File: src/rtl/nibadd_pkg.sv
// Shared types and constants for the nibble-serial adder.
package nibadd_pkg;

    localparam int unsigned NIB_W = 4;

    typedef enum logic [1:0] {
        IDLE,
        RUN,
        DONE
    } state_e;

endpackage

File: src/rtl/add4_slice.sv
// Purely combinational 4-bit ripple-carry adder slice.
module add4_slice
    import nibadd_pkg::*;
(
    input  logic [NIB_W-1:0] a4,
    input  logic [NIB_W-1:0] b4,
    input  logic             ci,
    output logic [NIB_W-1:0] s4,
    output logic             co
);

    logic [NIB_W:0] w_c;

    always_comb begin
        w_c    = '0;
        s4     = '0;
        w_c[0] = ci;
        for (int i = 0; i < NIB_W; i++) begin
            s4[i]    = a4[i] ^ b4[i] ^ w_c[i];
            w_c[i+1] = (a4[i] & b4[i]) | (a4[i] & w_c[i]) | (b4[i] & w_c[i]);
        end
        co = w_c[NIB_W];
    end

endmodule

File: src/rtl/nibble_add_seq.sv
// WIDTH-bit adder built from one 4-bit slice, one nibble per clock, valid/ready on both sides.
// Define NIBADD_SUB_EN to add the sub port (a - b via inverted b and forced carry-in).
module nibble_add_seq
    import nibadd_pkg::*;
#(
    parameter int unsigned WIDTH = 16
) (
    input  logic             clk,
    input  logic             rst,
    input  logic             in_valid,
    output logic             in_ready,
    input  logic [WIDTH-1:0] a,
    input  logic [WIDTH-1:0] b,
    input  logic             cin,
`ifdef NIBADD_SUB_EN
    input  logic             sub,
`endif
    output logic             out_valid,
    input  logic             out_ready,
    output logic [WIDTH-1:0] sum,
    output logic             cout
);

    localparam int unsigned NIB   = WIDTH / NIB_W;
    localparam int unsigned IDX_W = (NIB > 1) ? $clog2(NIB) : 1;
    localparam logic [IDX_W-1:0] LAST_IDX = IDX_W'(NIB - 1);

    if ((WIDTH < NIB_W) || ((WIDTH % NIB_W) != 0)) begin : g_bad_width
        $error("nibble_add_seq: WIDTH must be a multiple of 4 and at least 4");
    end

    state_e           r_state, w_state_next;
    logic [WIDTH-1:0] r_a, w_a_next;
    logic [WIDTH-1:0] r_b, w_b_next;
    logic             r_sub, w_sub_next;
    logic [IDX_W-1:0] r_idx, w_idx_next;
    logic             r_carry, w_carry_next;
    logic [WIDTH-1:0] r_sum, w_sum_next;
    logic             r_cout, w_cout_next;

    logic             w_sub_in;
    logic [NIB_W-1:0] w_a_nibs [NIB];
    logic [NIB_W-1:0] w_b_nibs [NIB];
    logic [NIB_W-1:0] w_a4, w_b4, w_s4;
    logic             w_co;

`ifdef NIBADD_SUB_EN
    assign w_sub_in = sub;
`else
    assign w_sub_in = 1'b0;
`endif

    for (genvar g = 0; g < NIB; g++) begin : g_nibs
        assign w_a_nibs[g] = r_a[g*NIB_W +: NIB_W];
        assign w_b_nibs[g] = r_b[g*NIB_W +: NIB_W];
    end

    // Subtraction is a + ~b + 1; the +1 is seeded into the carry register at accept.
    assign w_a4 = w_a_nibs[r_idx];
    assign w_b4 = w_b_nibs[r_idx] ^ {NIB_W{r_sub}};

    add4_slice u_slice (
        .a4 (w_a4),
        .b4 (w_b4),
        .ci (r_carry),
        .s4 (w_s4),
        .co (w_co)
    );

    always_comb begin
        w_state_next = r_state;
        w_a_next     = r_a;
        w_b_next     = r_b;
        w_sub_next   = r_sub;
        w_idx_next   = r_idx;
        w_carry_next = r_carry;
        w_sum_next   = r_sum;
        w_cout_next  = r_cout;
        case (r_state)
            IDLE: begin
                if (in_valid) begin
                    w_a_next     = a;
                    w_b_next     = b;
                    w_sub_next   = w_sub_in;
                    w_carry_next = w_sub_in ? 1'b1 : cin;
                    w_idx_next   = '0;
                    w_state_next = RUN;
                end
            end
            RUN: begin
                for (int i = 0; i < NIB; i++) begin
                    if (r_idx == IDX_W'(i)) begin
                        w_sum_next[i*NIB_W +: NIB_W] = w_s4;
                    end
                end
                w_carry_next = w_co;
                if (r_idx == LAST_IDX) begin
                    w_idx_next   = '0;
                    w_cout_next  = w_co;
                    w_state_next = DONE;
                end else begin
                    w_idx_next = r_idx + 1'b1;
                end
            end
            DONE: begin
                if (out_ready) begin
                    w_state_next = IDLE;
                end
            end
            default: w_state_next = IDLE;
        endcase
    end

    always_ff @(posedge clk) begin
        if (rst) begin
            r_state <= IDLE;
            r_a     <= '0;
            r_b     <= '0;
            r_sub   <= 1'b0;
            r_idx   <= '0;
            r_carry <= 1'b0;
            r_sum   <= '0;
            r_cout  <= 1'b0;
        end else begin
            r_state <= w_state_next;
            r_a     <= w_a_next;
            r_b     <= w_b_next;
            r_sub   <= w_sub_next;
            r_idx   <= w_idx_next;
            r_carry <= w_carry_next;
            r_sum   <= w_sum_next;
            r_cout  <= w_cout_next;
        end
    end

    // Held low while rst is asserted so nothing is offered during the reset cycle.
    assign in_ready  = (r_state == IDLE) && !rst;
    assign out_valid = (r_state == DONE);
    assign sum       = r_sum;
    assign cout      = r_cout;

endmodule

File: config.mk
export PLATFORM = asap7
export DESIGN_NAME = nibble_add_seq
export DESIGN_NICKNAME = d
export VERILOG_FILES = /design/src/rtl/nibadd_pkg.sv /design/src/rtl/add4_slice.sv /design/src/rtl/nibble_add_seq.sv
export SDC_FILE = /design/constraint.sdc
export NUM_CORES = 1
export LEC_CHECK = 0
export ABC_AREA = 1
export BUFFER_PORTS_ARGS = -buffer_cell BUFx2_ASAP7_75t_R
export CORE_UTILIZATION = 61
export CORNER = WC
export DETAILED_ROUTE_END_ITERATION = 16
export PLACE_DENSITY = 0.86
export SLEW_MARGIN = 20
export SYNTH_ARGS = -nofsm -noshare
export SYNTH_HDL_FRONTEND = slang
export SYNTH_HIERARCHICAL = 1
export SYNTH_MINIMUM_KEEP_SIZE = 0
export SYNTH_SLANG_ARGS = --single-unit
File: constraint.sdc
# times in ps, capacitances in fF
create_clock -name clk -period 1355 [get_ports clk]
set_clock_uncertainty 10 [all_clocks]
set_input_delay 67.75 -clock clk [delete_from_list [all_inputs] [get_ports clk]]
set_output_delay 67.75 -clock clk [all_outputs]
set_load 1 [all_outputs]
==> flow_summary_export.csv, run 1 <==
group,metric,value,unit
outcome,status,"complete, no violations",
worst_hold_path,hold_path_class,"primary input to flop",
logic_synthesis,synth-seq-cells,54,
die,core_area,67.80,um^2
job,cap_violations,0,
worst_setup_path,cp_top_family,"adder cells",
logic_synthesis,ys_seq_area_share,36.44,%
worst_hold_path,holdCritStartpoint,"b[8]",
worst_setup_path,crit_top_cell,"FAx1",
die,ioPinCount,56,
finish,n_antenna_cell,0,
clock_tree,cts.repair.resized,0,
drt,drc,0,
worst_hold_path,holdPathEnd,"r_b[8]",
clock_tree,path_clk_slew,77,ps
logic_synthesis,synth.distinct_cells,27,
worst_setup_path,critPathRequiredTime,1409,ps
worst_setup_path,critPathMaxStageDelay,165,ps
worst_setup_path,timing.reg2reg.setup_slack,479,ps
global_routing,grt_overflow,0,
worst_setup_path,r2r-start,"r_idx[0]",
worst_setup_path,reg2regPathDepth,14,
worst_setup_path,crit_path_end_kind,"flop",
sta,rsz0062_at_grt,"no",
sta,drv_slew,0,
global_routing,grt_pass1_vias,2859,
worst_setup_path,critPathBufInv,5,
sta,fin_crit_sh,64.65,%
global_routing,grt_util_all_layers,8.207,%
logic_synthesis,async_flop_share,0,%
drt,first_pass_iters,3,
die,die_w,10.42,um
finish,fill_cells,341,
clock_tree,cts_made_buffers,5,
logic_synthesis,yosys.area.top_type,"DFFHQNx1",
place,dp_hpwl,537.7,um
pwr,powerDensity,1702,nW/um^2
clock_tree,clock_sinks,54,
logic_synthesis,ys_top_cells_by_area,"DFFHQNx1 (36%), AOI21x1 (14%), OAI21x1 (13%)",
global_routing,grt_pass1_wl,1189,um
clock_tree,clock_latency,89,ps
logic_synthesis,synth_ff_type,"DFFHQNx1",
finish,final_cell_mix,"BUFx2 (97), INVx1 (88), DFFHQNx1 (54), AOI21x1 (53), OAI21x1 (49)",
sta,finalHoldViolations,0,
die,die-area,108.5,um^2
logic_synthesis,syn_nets,389,
finish,layout_commonest_cell,"BUFx2",
die,num_rows,30,
clock_tree,root_buffer,"BUFx2",
sta,slew-limit-headroom,31.95,%
drt,ant_nets,0,
die,fp.dieH,10.42,um
die,initial_core_util,63.74,%
worst_setup_path,cp-start-kind,"flop",
drt,via_per_inst,5.746,
clock_tree,htree_levels,2,
drt,drt-total-wl,681,um
place,place_congestion,0.5456,
pwr,vdd_ir_drop_max,0.5265,mV
pwr,leakage,569.2,nW
drt,vias,2810,
worst_setup_path,critPathSlowestCell,"DFFHQNx1",
worst_setup_path,path_depth,14,
sta,holdWs,8.048,ps
worst_hold_path,min_path_cells,4,
sta,tns,0,ps
sta,fmax,1141,MHz
finish,fin_nets,469,
place,portBuffers,55,
clock_tree,clockBufferDepth,2,
logic_synthesis,synth_top_area_share,36.44,%
logic_synthesis,yosysWarnings,33,
finish,synthToLayoutAreaGrowth,16.16,%
global_routing,grt_max_degree,38,
worst_setup_path,rr_endpoint,"sum[7]",
logic_synthesis,synth_cells,348,
worst_setup_path,path_cells,"INVx2, NAND2x2, INVx2, AOI22x1, OAI21x1, FAx1, INVx3, FAx1, FAx1, INVx3, FAx1, INVx1, OR3x1, AOI21x1",
clock_tree,tritoncts,"built",
worst_setup_path,crit_type,"flop to flop",
worst_setup_path,crit_path_max_fanout,12,
sta,worst_slew_pin_slew,217.8,ps
logic_synthesis,syn_area_per_cell,0.1242,um^2
sta,fin_crit,876.0,ps
drt,drt-initial-drc-count,37,
logic_synthesis,synth_area,43.22,um^2
worst_setup_path,cp.arrival,930,ps
finish,drive_gt1_share,30.77,%
drt,wl_per_cell,1.393,um
sta,finalSetupViolCount,0,
metrics by stage:
stage | power, mW | cell area [um^2] | setup WS (ps) | util (%) | instances
floorplan | 0.06219 | 43.22 | 661.1 | - | 348
global placement | 0.06394 | 46.25 | 518.8 | 68.22 | 445
detailed placement | 0.06434 | 46.77 | 504.4 | 68.99 | 447
CTS | 0.08546 | 50.20 | 487.2 | 74.04 | 489
global route | 0.08778 | 50.20 | 440.1 | 74.04 | 489
finish | 0.08542 | 50.20 | 479.0 | 74.04 | 489
flip-flops by register name, indices dropped and copies added (netlist names):
register and flops:
r_idx 2, r_a 16, r_carry 1, cout 1, r_b 16, sum 16
r_state 2
power by group:
group	internal, mW	leakage (nW)	switching, mW
Combinational	0.00885	406	0.0131
Clock	0.00962	16.6	0.0117
Sequential	0.0402	147	0.00140
Total	0.0586	569	0.0262
cells by family after synthesis:
| group | synth area share [%] |
|---|---|
| flops | 36.44 |
| fa+ha+maj | 1.889 |
| simple gates | 9.683 |
| compound gates | 34.14 |
| buf+inv | 17.85 |
how the worst max path moves through the flow:
stage / start / to / slack, ps
CTS: r_idx[0] / sum[3] / 487
detailed placement: r_idx[0] / sum[3] / 504
global route: r_idx[0] / sum[7] / 440
global placement: r_idx[0] / sum[3] / 519
floorplan: r_idx[0] / sum[3] / 661
finish: r_idx[0] / sum[7] / 479
per-layer routing:
metal	wire length [um]	part of all wire (%)	global-route usage, %	up-vias
M1	-	-	-	1227
M2	251	37	16.70	1433
M3	345	51	17.41	117
M4	49	7.2	2.809	33
M5	34	5.0	2.921	0
M6	0	0	0	0
M7	0	0	0	-
worst min-delay path, delay by kind of cell:
| family | cells | cell delay [ps] |
|---|---|---|
| buf+inv | 3 | 61 |
| compound gates | 1 | 13 |
cells in the mapped netlist (5+ instances only):
library cell   n
INVx2          5
AO21x1        17
NAND2x1        6
OAI21x1       49
OR3x1          9
AOI22x1        8
DFFHQNx1      54
INVx3          8
INVx1         88
AOI21x1       53
AND2x2         9
BUFx6f         6
layout make-up:
type                       instances  area, um^2  share of cell area (%)
clock inverter                     1     0.07290                  0.1452
multi-input combinational        172       19.76                   39.36
clock buffer                       7      0.8748                   1.743
tap                               60       1.750                   3.485
timing repair buffer              93       7.159                   14.26
inverter                         102       4.841                   9.643
sequential                        54       15.75                   31.37
what timing repair did:
| action | in CTS | in global routing |
|---|---|---|
| setup buffers | 0 | 0 |
| hold buffers | 34 | 0 |
| hold endpoints to repair | 34 | 0 |
No activity file was read; power rests on OpenSTA's default activity.
==> run 2: changes to the inputs <==
Settings changed: CORE_UTILIZATION 61 to 51, PLACE_DENSITY 0.86 to 0.77.
Clock period 1355 ps to 705 ps, I/O delays scaled along.
==> run 2 against run 1 <==
Compared with the run above: routed wire length increased by 11%; total power grew 94%; maximum frequency up 28%; register-to-register slack got worse by 460 ps; sequential share of layout area fell by 2.6 points; clock-buffer cell count unchanged; worst setup slack lost 460 ps.
==> flow_summary_export.csv, run 2 (synthesized netlist as in run 1, its figures left out) <==
group,metric,value,unit
worst_setup_path,crit_path_end_kind,"flop",
finish,fin_nets,530,
finish,drive_gt1_share,39.26,%
clock_tree,clock_latency,88,ps
sta,fin_crit,685.7,ps
global_routing,grt_overflow,0,
place,place_congestion,0.5313,
job,cap_violations,0,
die,core_area,81.31,um^2
worst_setup_path,reg2regPathDepth,13,
drt,drt-initial-drc-count,82,
sta,fin_crit_sh,97.27,%
pwr,powerDensity,3021,nW/um^2
finish,fill_cells,395,
sta,drv_slew,0,
outcome,status,"complete, no violations",
clock_tree,tritoncts,"built",
pwr,leakage,632.7,nW
worst_setup_path,crit_type,"flop to flop",
worst_hold_path,hold_path_class,"primary input to flop",
clock_tree,path_clk_slew,72,ps
global_routing,grt_max_degree,47,
global_routing,grt_util_m2,16.85,%
drt,ant_nets,0,
drt,vias,3114,
global_routing,m3_usage,15.89,%
drt,via_per_inst,5.611,
finish,final_cell_mix,"BUFx2 (154), INVx1 (88), DFFHQNx1 (54), AOI21x1 (53), OAI21x1 (49)",
drt,drt-total-wl,754,um
clock_tree,cts.repair.resized,0,
finish,layout_commonest_cell,"BUFx2",
global_routing,grt_pass1_vias,2988,
die,initial_core_util,53.15,%
die,fp.dieH,11.21,um
sta,worst_slew_pin_slew,192.2,ps
sta,slew-limit-headroom,39.93,%
sta,fmax,1458,MHz
finish,final_core_util,67.33,%
clock_tree,clock_sinks,54,
die,die-area,125.6,um^2
finish,n_antenna_cell,0,
sta,finalHoldViolations,0,
clock_tree,htree_levels,2,
clock_tree,root_buffer,"BUFx2",
die,die_w,11.21,um
worst_hold_path,min_path_cells,5,
global_routing,busiest_layer,"M2",
drt,wl_m2,288,um
clock_tree,cts_made_buffers,5,
sta,holdWs,4.281,ps
global_routing,grt_util_all_layers,7.897,%
drt,wl_per_cell,1.359,um
drt,dr_wl_m3,372,um
die,ioPinCount,56,
place,placed_cells,459,
die,num_rows,33,
pwr,p_total,0.1654,mW
place,dp_hpwl,557.5,um
worst_setup_path,critPathRequiredTime,765,ps
worst_setup_path,crit_path_max_fanout,12,
finish,synthToLayoutAreaGrowth,26.69,%
finish,fin_cells,555,
global_routing,grt_util_m4,2.857,%
sta,finalSetupViolCount,0,
drt,dr_wl_m4,59,um
drt,drc,0,
worst_setup_path,cp.arrival,746,ps
drt,first_pass_iters,4,
place,portBuffers,55,
worst_setup_path,cp-start-kind,"flop",
pwr,vdd_ir_drop_max,0.7883,mV
global_routing,grt_pass1_wl,1288,um
clock_tree,clockBufferDepth,2,
-- run 2: per-stage QoR --
step | worst slack (ps) | instance area, um^2 | TNS [ps]
2_1_floorplan | 11.12 | 43.22 | 0
3_3_place_gp | 38.96 | 46.93 | 0
3_5_place_dp | 28.03 | 47.46 | 0
4_1_cts | 14.97 | 53.55 | 0
5_1_grt | -3.765 | 54.75 | -7.090
6_report | 19.28 | 54.75 | 0
-- run 2: worst paths after layout --
check | slack [ps] | from | end
worst max register to register | 19 | r_idx[1] | sum[7]
worst min-delay path | 4 | a[1] | r_a[1]
worst max-delay path | 19 | r_idx[1] | sum[7]
worst min register to register | 66 | sum[12] | sum[12]
-- run 2: area by class of cell --
cell class	count	area [um^2]	area share, %
tap	66	1.925	3.515
multi-input combinational	172	19.76	36.09
sequential	54	15.75	28.76
timing repair buffer	154	11.71	21.38
clock buffer	7	0.7727	1.411
inverter	102	4.841	8.842
-- run 2: repair_timing --
action | 4_1_cts | 5_1_grt
setup buffers | 0 | 4
hold buffers | 73 | 12
hold endpoints to repair | 48 | 12
setup endpoints to repair | 0 | 6
-- run 2: worst max-delay path, stage by stage, from the launching register on --
cell and delay, ps:
DFFHQNx1 124, NAND2x2 47, INVx2 48, AOI22x1 37
OAI21x1 30, FAx1 53, INVx3 20, FAx1 46
FAx1 50, INVx3 21, FAx1 79, INVx1 31
OR3x1 52, AOI21x1 20
-- run 2: where the power goes --
part / internal, mW / switching [mW]
clock network: 0.0151 / 0.0213
registers: 0.0771 / 0.00234
logic: 0.0218 / 0.0271
total: 0.114 / 0.0507
-- run 2: routing by layer --
layer | part of all wire (%) | vias to the layer above
M1 | - | 1348
M2 | 38 | 1608
M3 | 49 | 126
M4 | 7.8 | 32
M5 | 4.5 | 0
M6 | 0 | 0
M7 | 0 | -
==> run 3: changes to the inputs <==
Settings changed: CORE_ASPECT_RATIO set to 1.25, CORE_MARGIN set to 1.5.
==> run 3 against run 2 <==
Compared with the run above: maximum frequency up 2.3%; clock power decreased by 4%; global-route usage shrank 1.0 points; core utilization decreased by 0.54 points; first-iteration DRC count increased by 3.7%; clock-buffer cell count is 1 higher; worst setup slack improved by 15 ps; largest cell class unchanged; largest power group unchanged.
==> flow_summary_export.csv, run 3 (synthesized netlist as in run 1, its figures left out) <==
group,metric,value,unit
clock_tree,path_clk_slew,71,ps
finish,fill_cells,448,
pwr,powerDensity,2980,nW/um^2
worst_setup_path,crit_path_max_fanout,7,
finish,layout_commonest_cell,"BUFx2",
drt,first_pass_iters,3,
finish,n_antenna_cell,0,
worst_hold_path,hold_path_class,"primary input to flop",
finish,design_area,54.76,um^2
finish,synthToLayoutAreaGrowth,26.72,%
sta,tns,0,ps
drt,routed.top_layer,"M5",
die,fp.dieH,13.29,um
place,dp_hpwl,608.8,um
sta,fin_crit,670.3,ps
global_routing,grt_pass1_wl,1343,um
job,cap_violations,0,
sta,finalWorstSetupSlack,34.71,ps
sta,holdWs,5.387,ps
sta,fmax,1492,MHz
sta,rsz0062_at_grt,"no",
drt,ant_nets,0,
finish,fin_nets,528,
drt,drt-total-wl,815,um
worst_setup_path,crit_type,"flop to flop",
sta,fin_crit_sh,95.08,%
worst_setup_path,cp-start-kind,"flop",
global_routing,grt_util_all_layers,6.877,%
global_routing,grt_max_degree,55,
die,die_w,11.23,um
die,die-area,149.3,um^2
worst_setup_path,timing.reg2reg.setup_slack,35,ps
sta,drv_slew,0,
die,initial_core_util,52.70,%
place,place_congestion,0.5475,
die,num_rows,37,
place,placed_cells,467,
drt,dr_wl_m3,449,um
worst_setup_path,critPathRequiredTime,761,ps
clock_tree,cts_made_buffers,5,
drt,vias,3162,
clock_tree,htree_levels,2,
clock_tree,clock_latency,89,ps
sta,finalSetupViolCount,0,
clock_tree,root_buffer,"BUFx2",
pwr,leakage,627.0,nW
finish,fin_cells,562,
place,pre_cts_slack,20.38,ps
pwr,vdd_ir_drop_max,1.016,mV
place,portBuffers,55,
place,place_area,47.63,um^2
drt,via_per_inst,5.626,
drt,drt-initial-drc-count,85,
clock_tree,clock_sinks,54,
drt,dr_wl_m4,44,um
outcome,status,"complete, no violations",
sta,worst_slew_pin_slew,235.4,ps
drt,drc,0,
clock_tree,clockBufferDepth,2,
drt,wl_per_cell,1.450,um
global_routing,grt_pass1_vias,3057,
sta,finalHoldViolations,0,
pwr,p_total,0.1632,mW
clock_tree,tritoncts,"built",
worst_setup_path,cp.arrival,726,ps
die,ioPinCount,56,
global_routing,grt_overflow,0,
finish,final_core_util,66.79,%
sta,slew-limit-headroom,26.43,%
finish,final_cell_mix,"BUFx2 (154), INVx1 (88), DFFHQNx1 (54), AOI21x1 (53), OAI21x1 (49)",
die,core_area,82.00,um^2
worst_setup_path,crit_path_end_kind,"flop",
finish,drive_gt1_share,39.14,%
drt,wl_m2,277,um
## run 3: final timing paths
path / start / to / cells past startpoint
hold reg to reg: sum[13] / sum[13] / 1
hold / removal: b[8] / r_b[8] / 5
setup / recovery: r_idx[0] / sum[3] / 14
setup reg to reg: r_idx[0] / sum[3] / 14
## run 3: area by class of cell
class | count | area (um^2) | share of cell area [%]
timing repair buffer | 152 | 11.49 | 20.98
tap | 74 | 2.158 | 3.940
sequential | 54 | 15.75 | 28.75
multi-input combinational | 172 | 19.76 | 36.08
clock buffer | 8 | 0.7582 | 1.384
inverter | 102 | 4.855 | 8.866
## run 3: worst max-delay path: stages, from the launching register on
cell	delay [ps]
DFFHQNx1	106
BUFx3	47
NAND2x2	36
INVx3	32
AOI22x1	30
OAI21x1	27
FAx1	50
INVx3	20
FAx1	46
FAx1	49
INVx3	19
FAx1	75
INVx1	31
OR3x1	51
AOI21x1	20
## run 3: metal layers
| metal | vias to the layer above | track usage (%) |
|---|---|---|
| M1 | 1346 | - |
| M2 | 1671 | 13.00 |
| M3 | 109 | 15.16 |
| M4 | 36 | 2.310 |
| M5 | 0 | 2.823 |
| M6 | 0 | 0 |
| M7 | - | 0 |
## run 3: where the power goes
part	total [mW]	switching [mW]	leakage, nW	internal, mW
Sequential	0.0796	0.00234	147	0.0771
Combinational	0.0487	0.0272	469	0.0210
Clock	0.0349	0.0214	11.8	0.0135
## run 3: timing repair
| action | 4_1_cts | 5_1_grt |
|---|---|---|
| endpoints found under the hold margin | 48 | 13 |
| setup endpoints to repair | 0 | 6 |
| hold buffers | 73 | 13 |
| resized for setup | 0 | 2 |
| setup buffers | 0 | 1 |
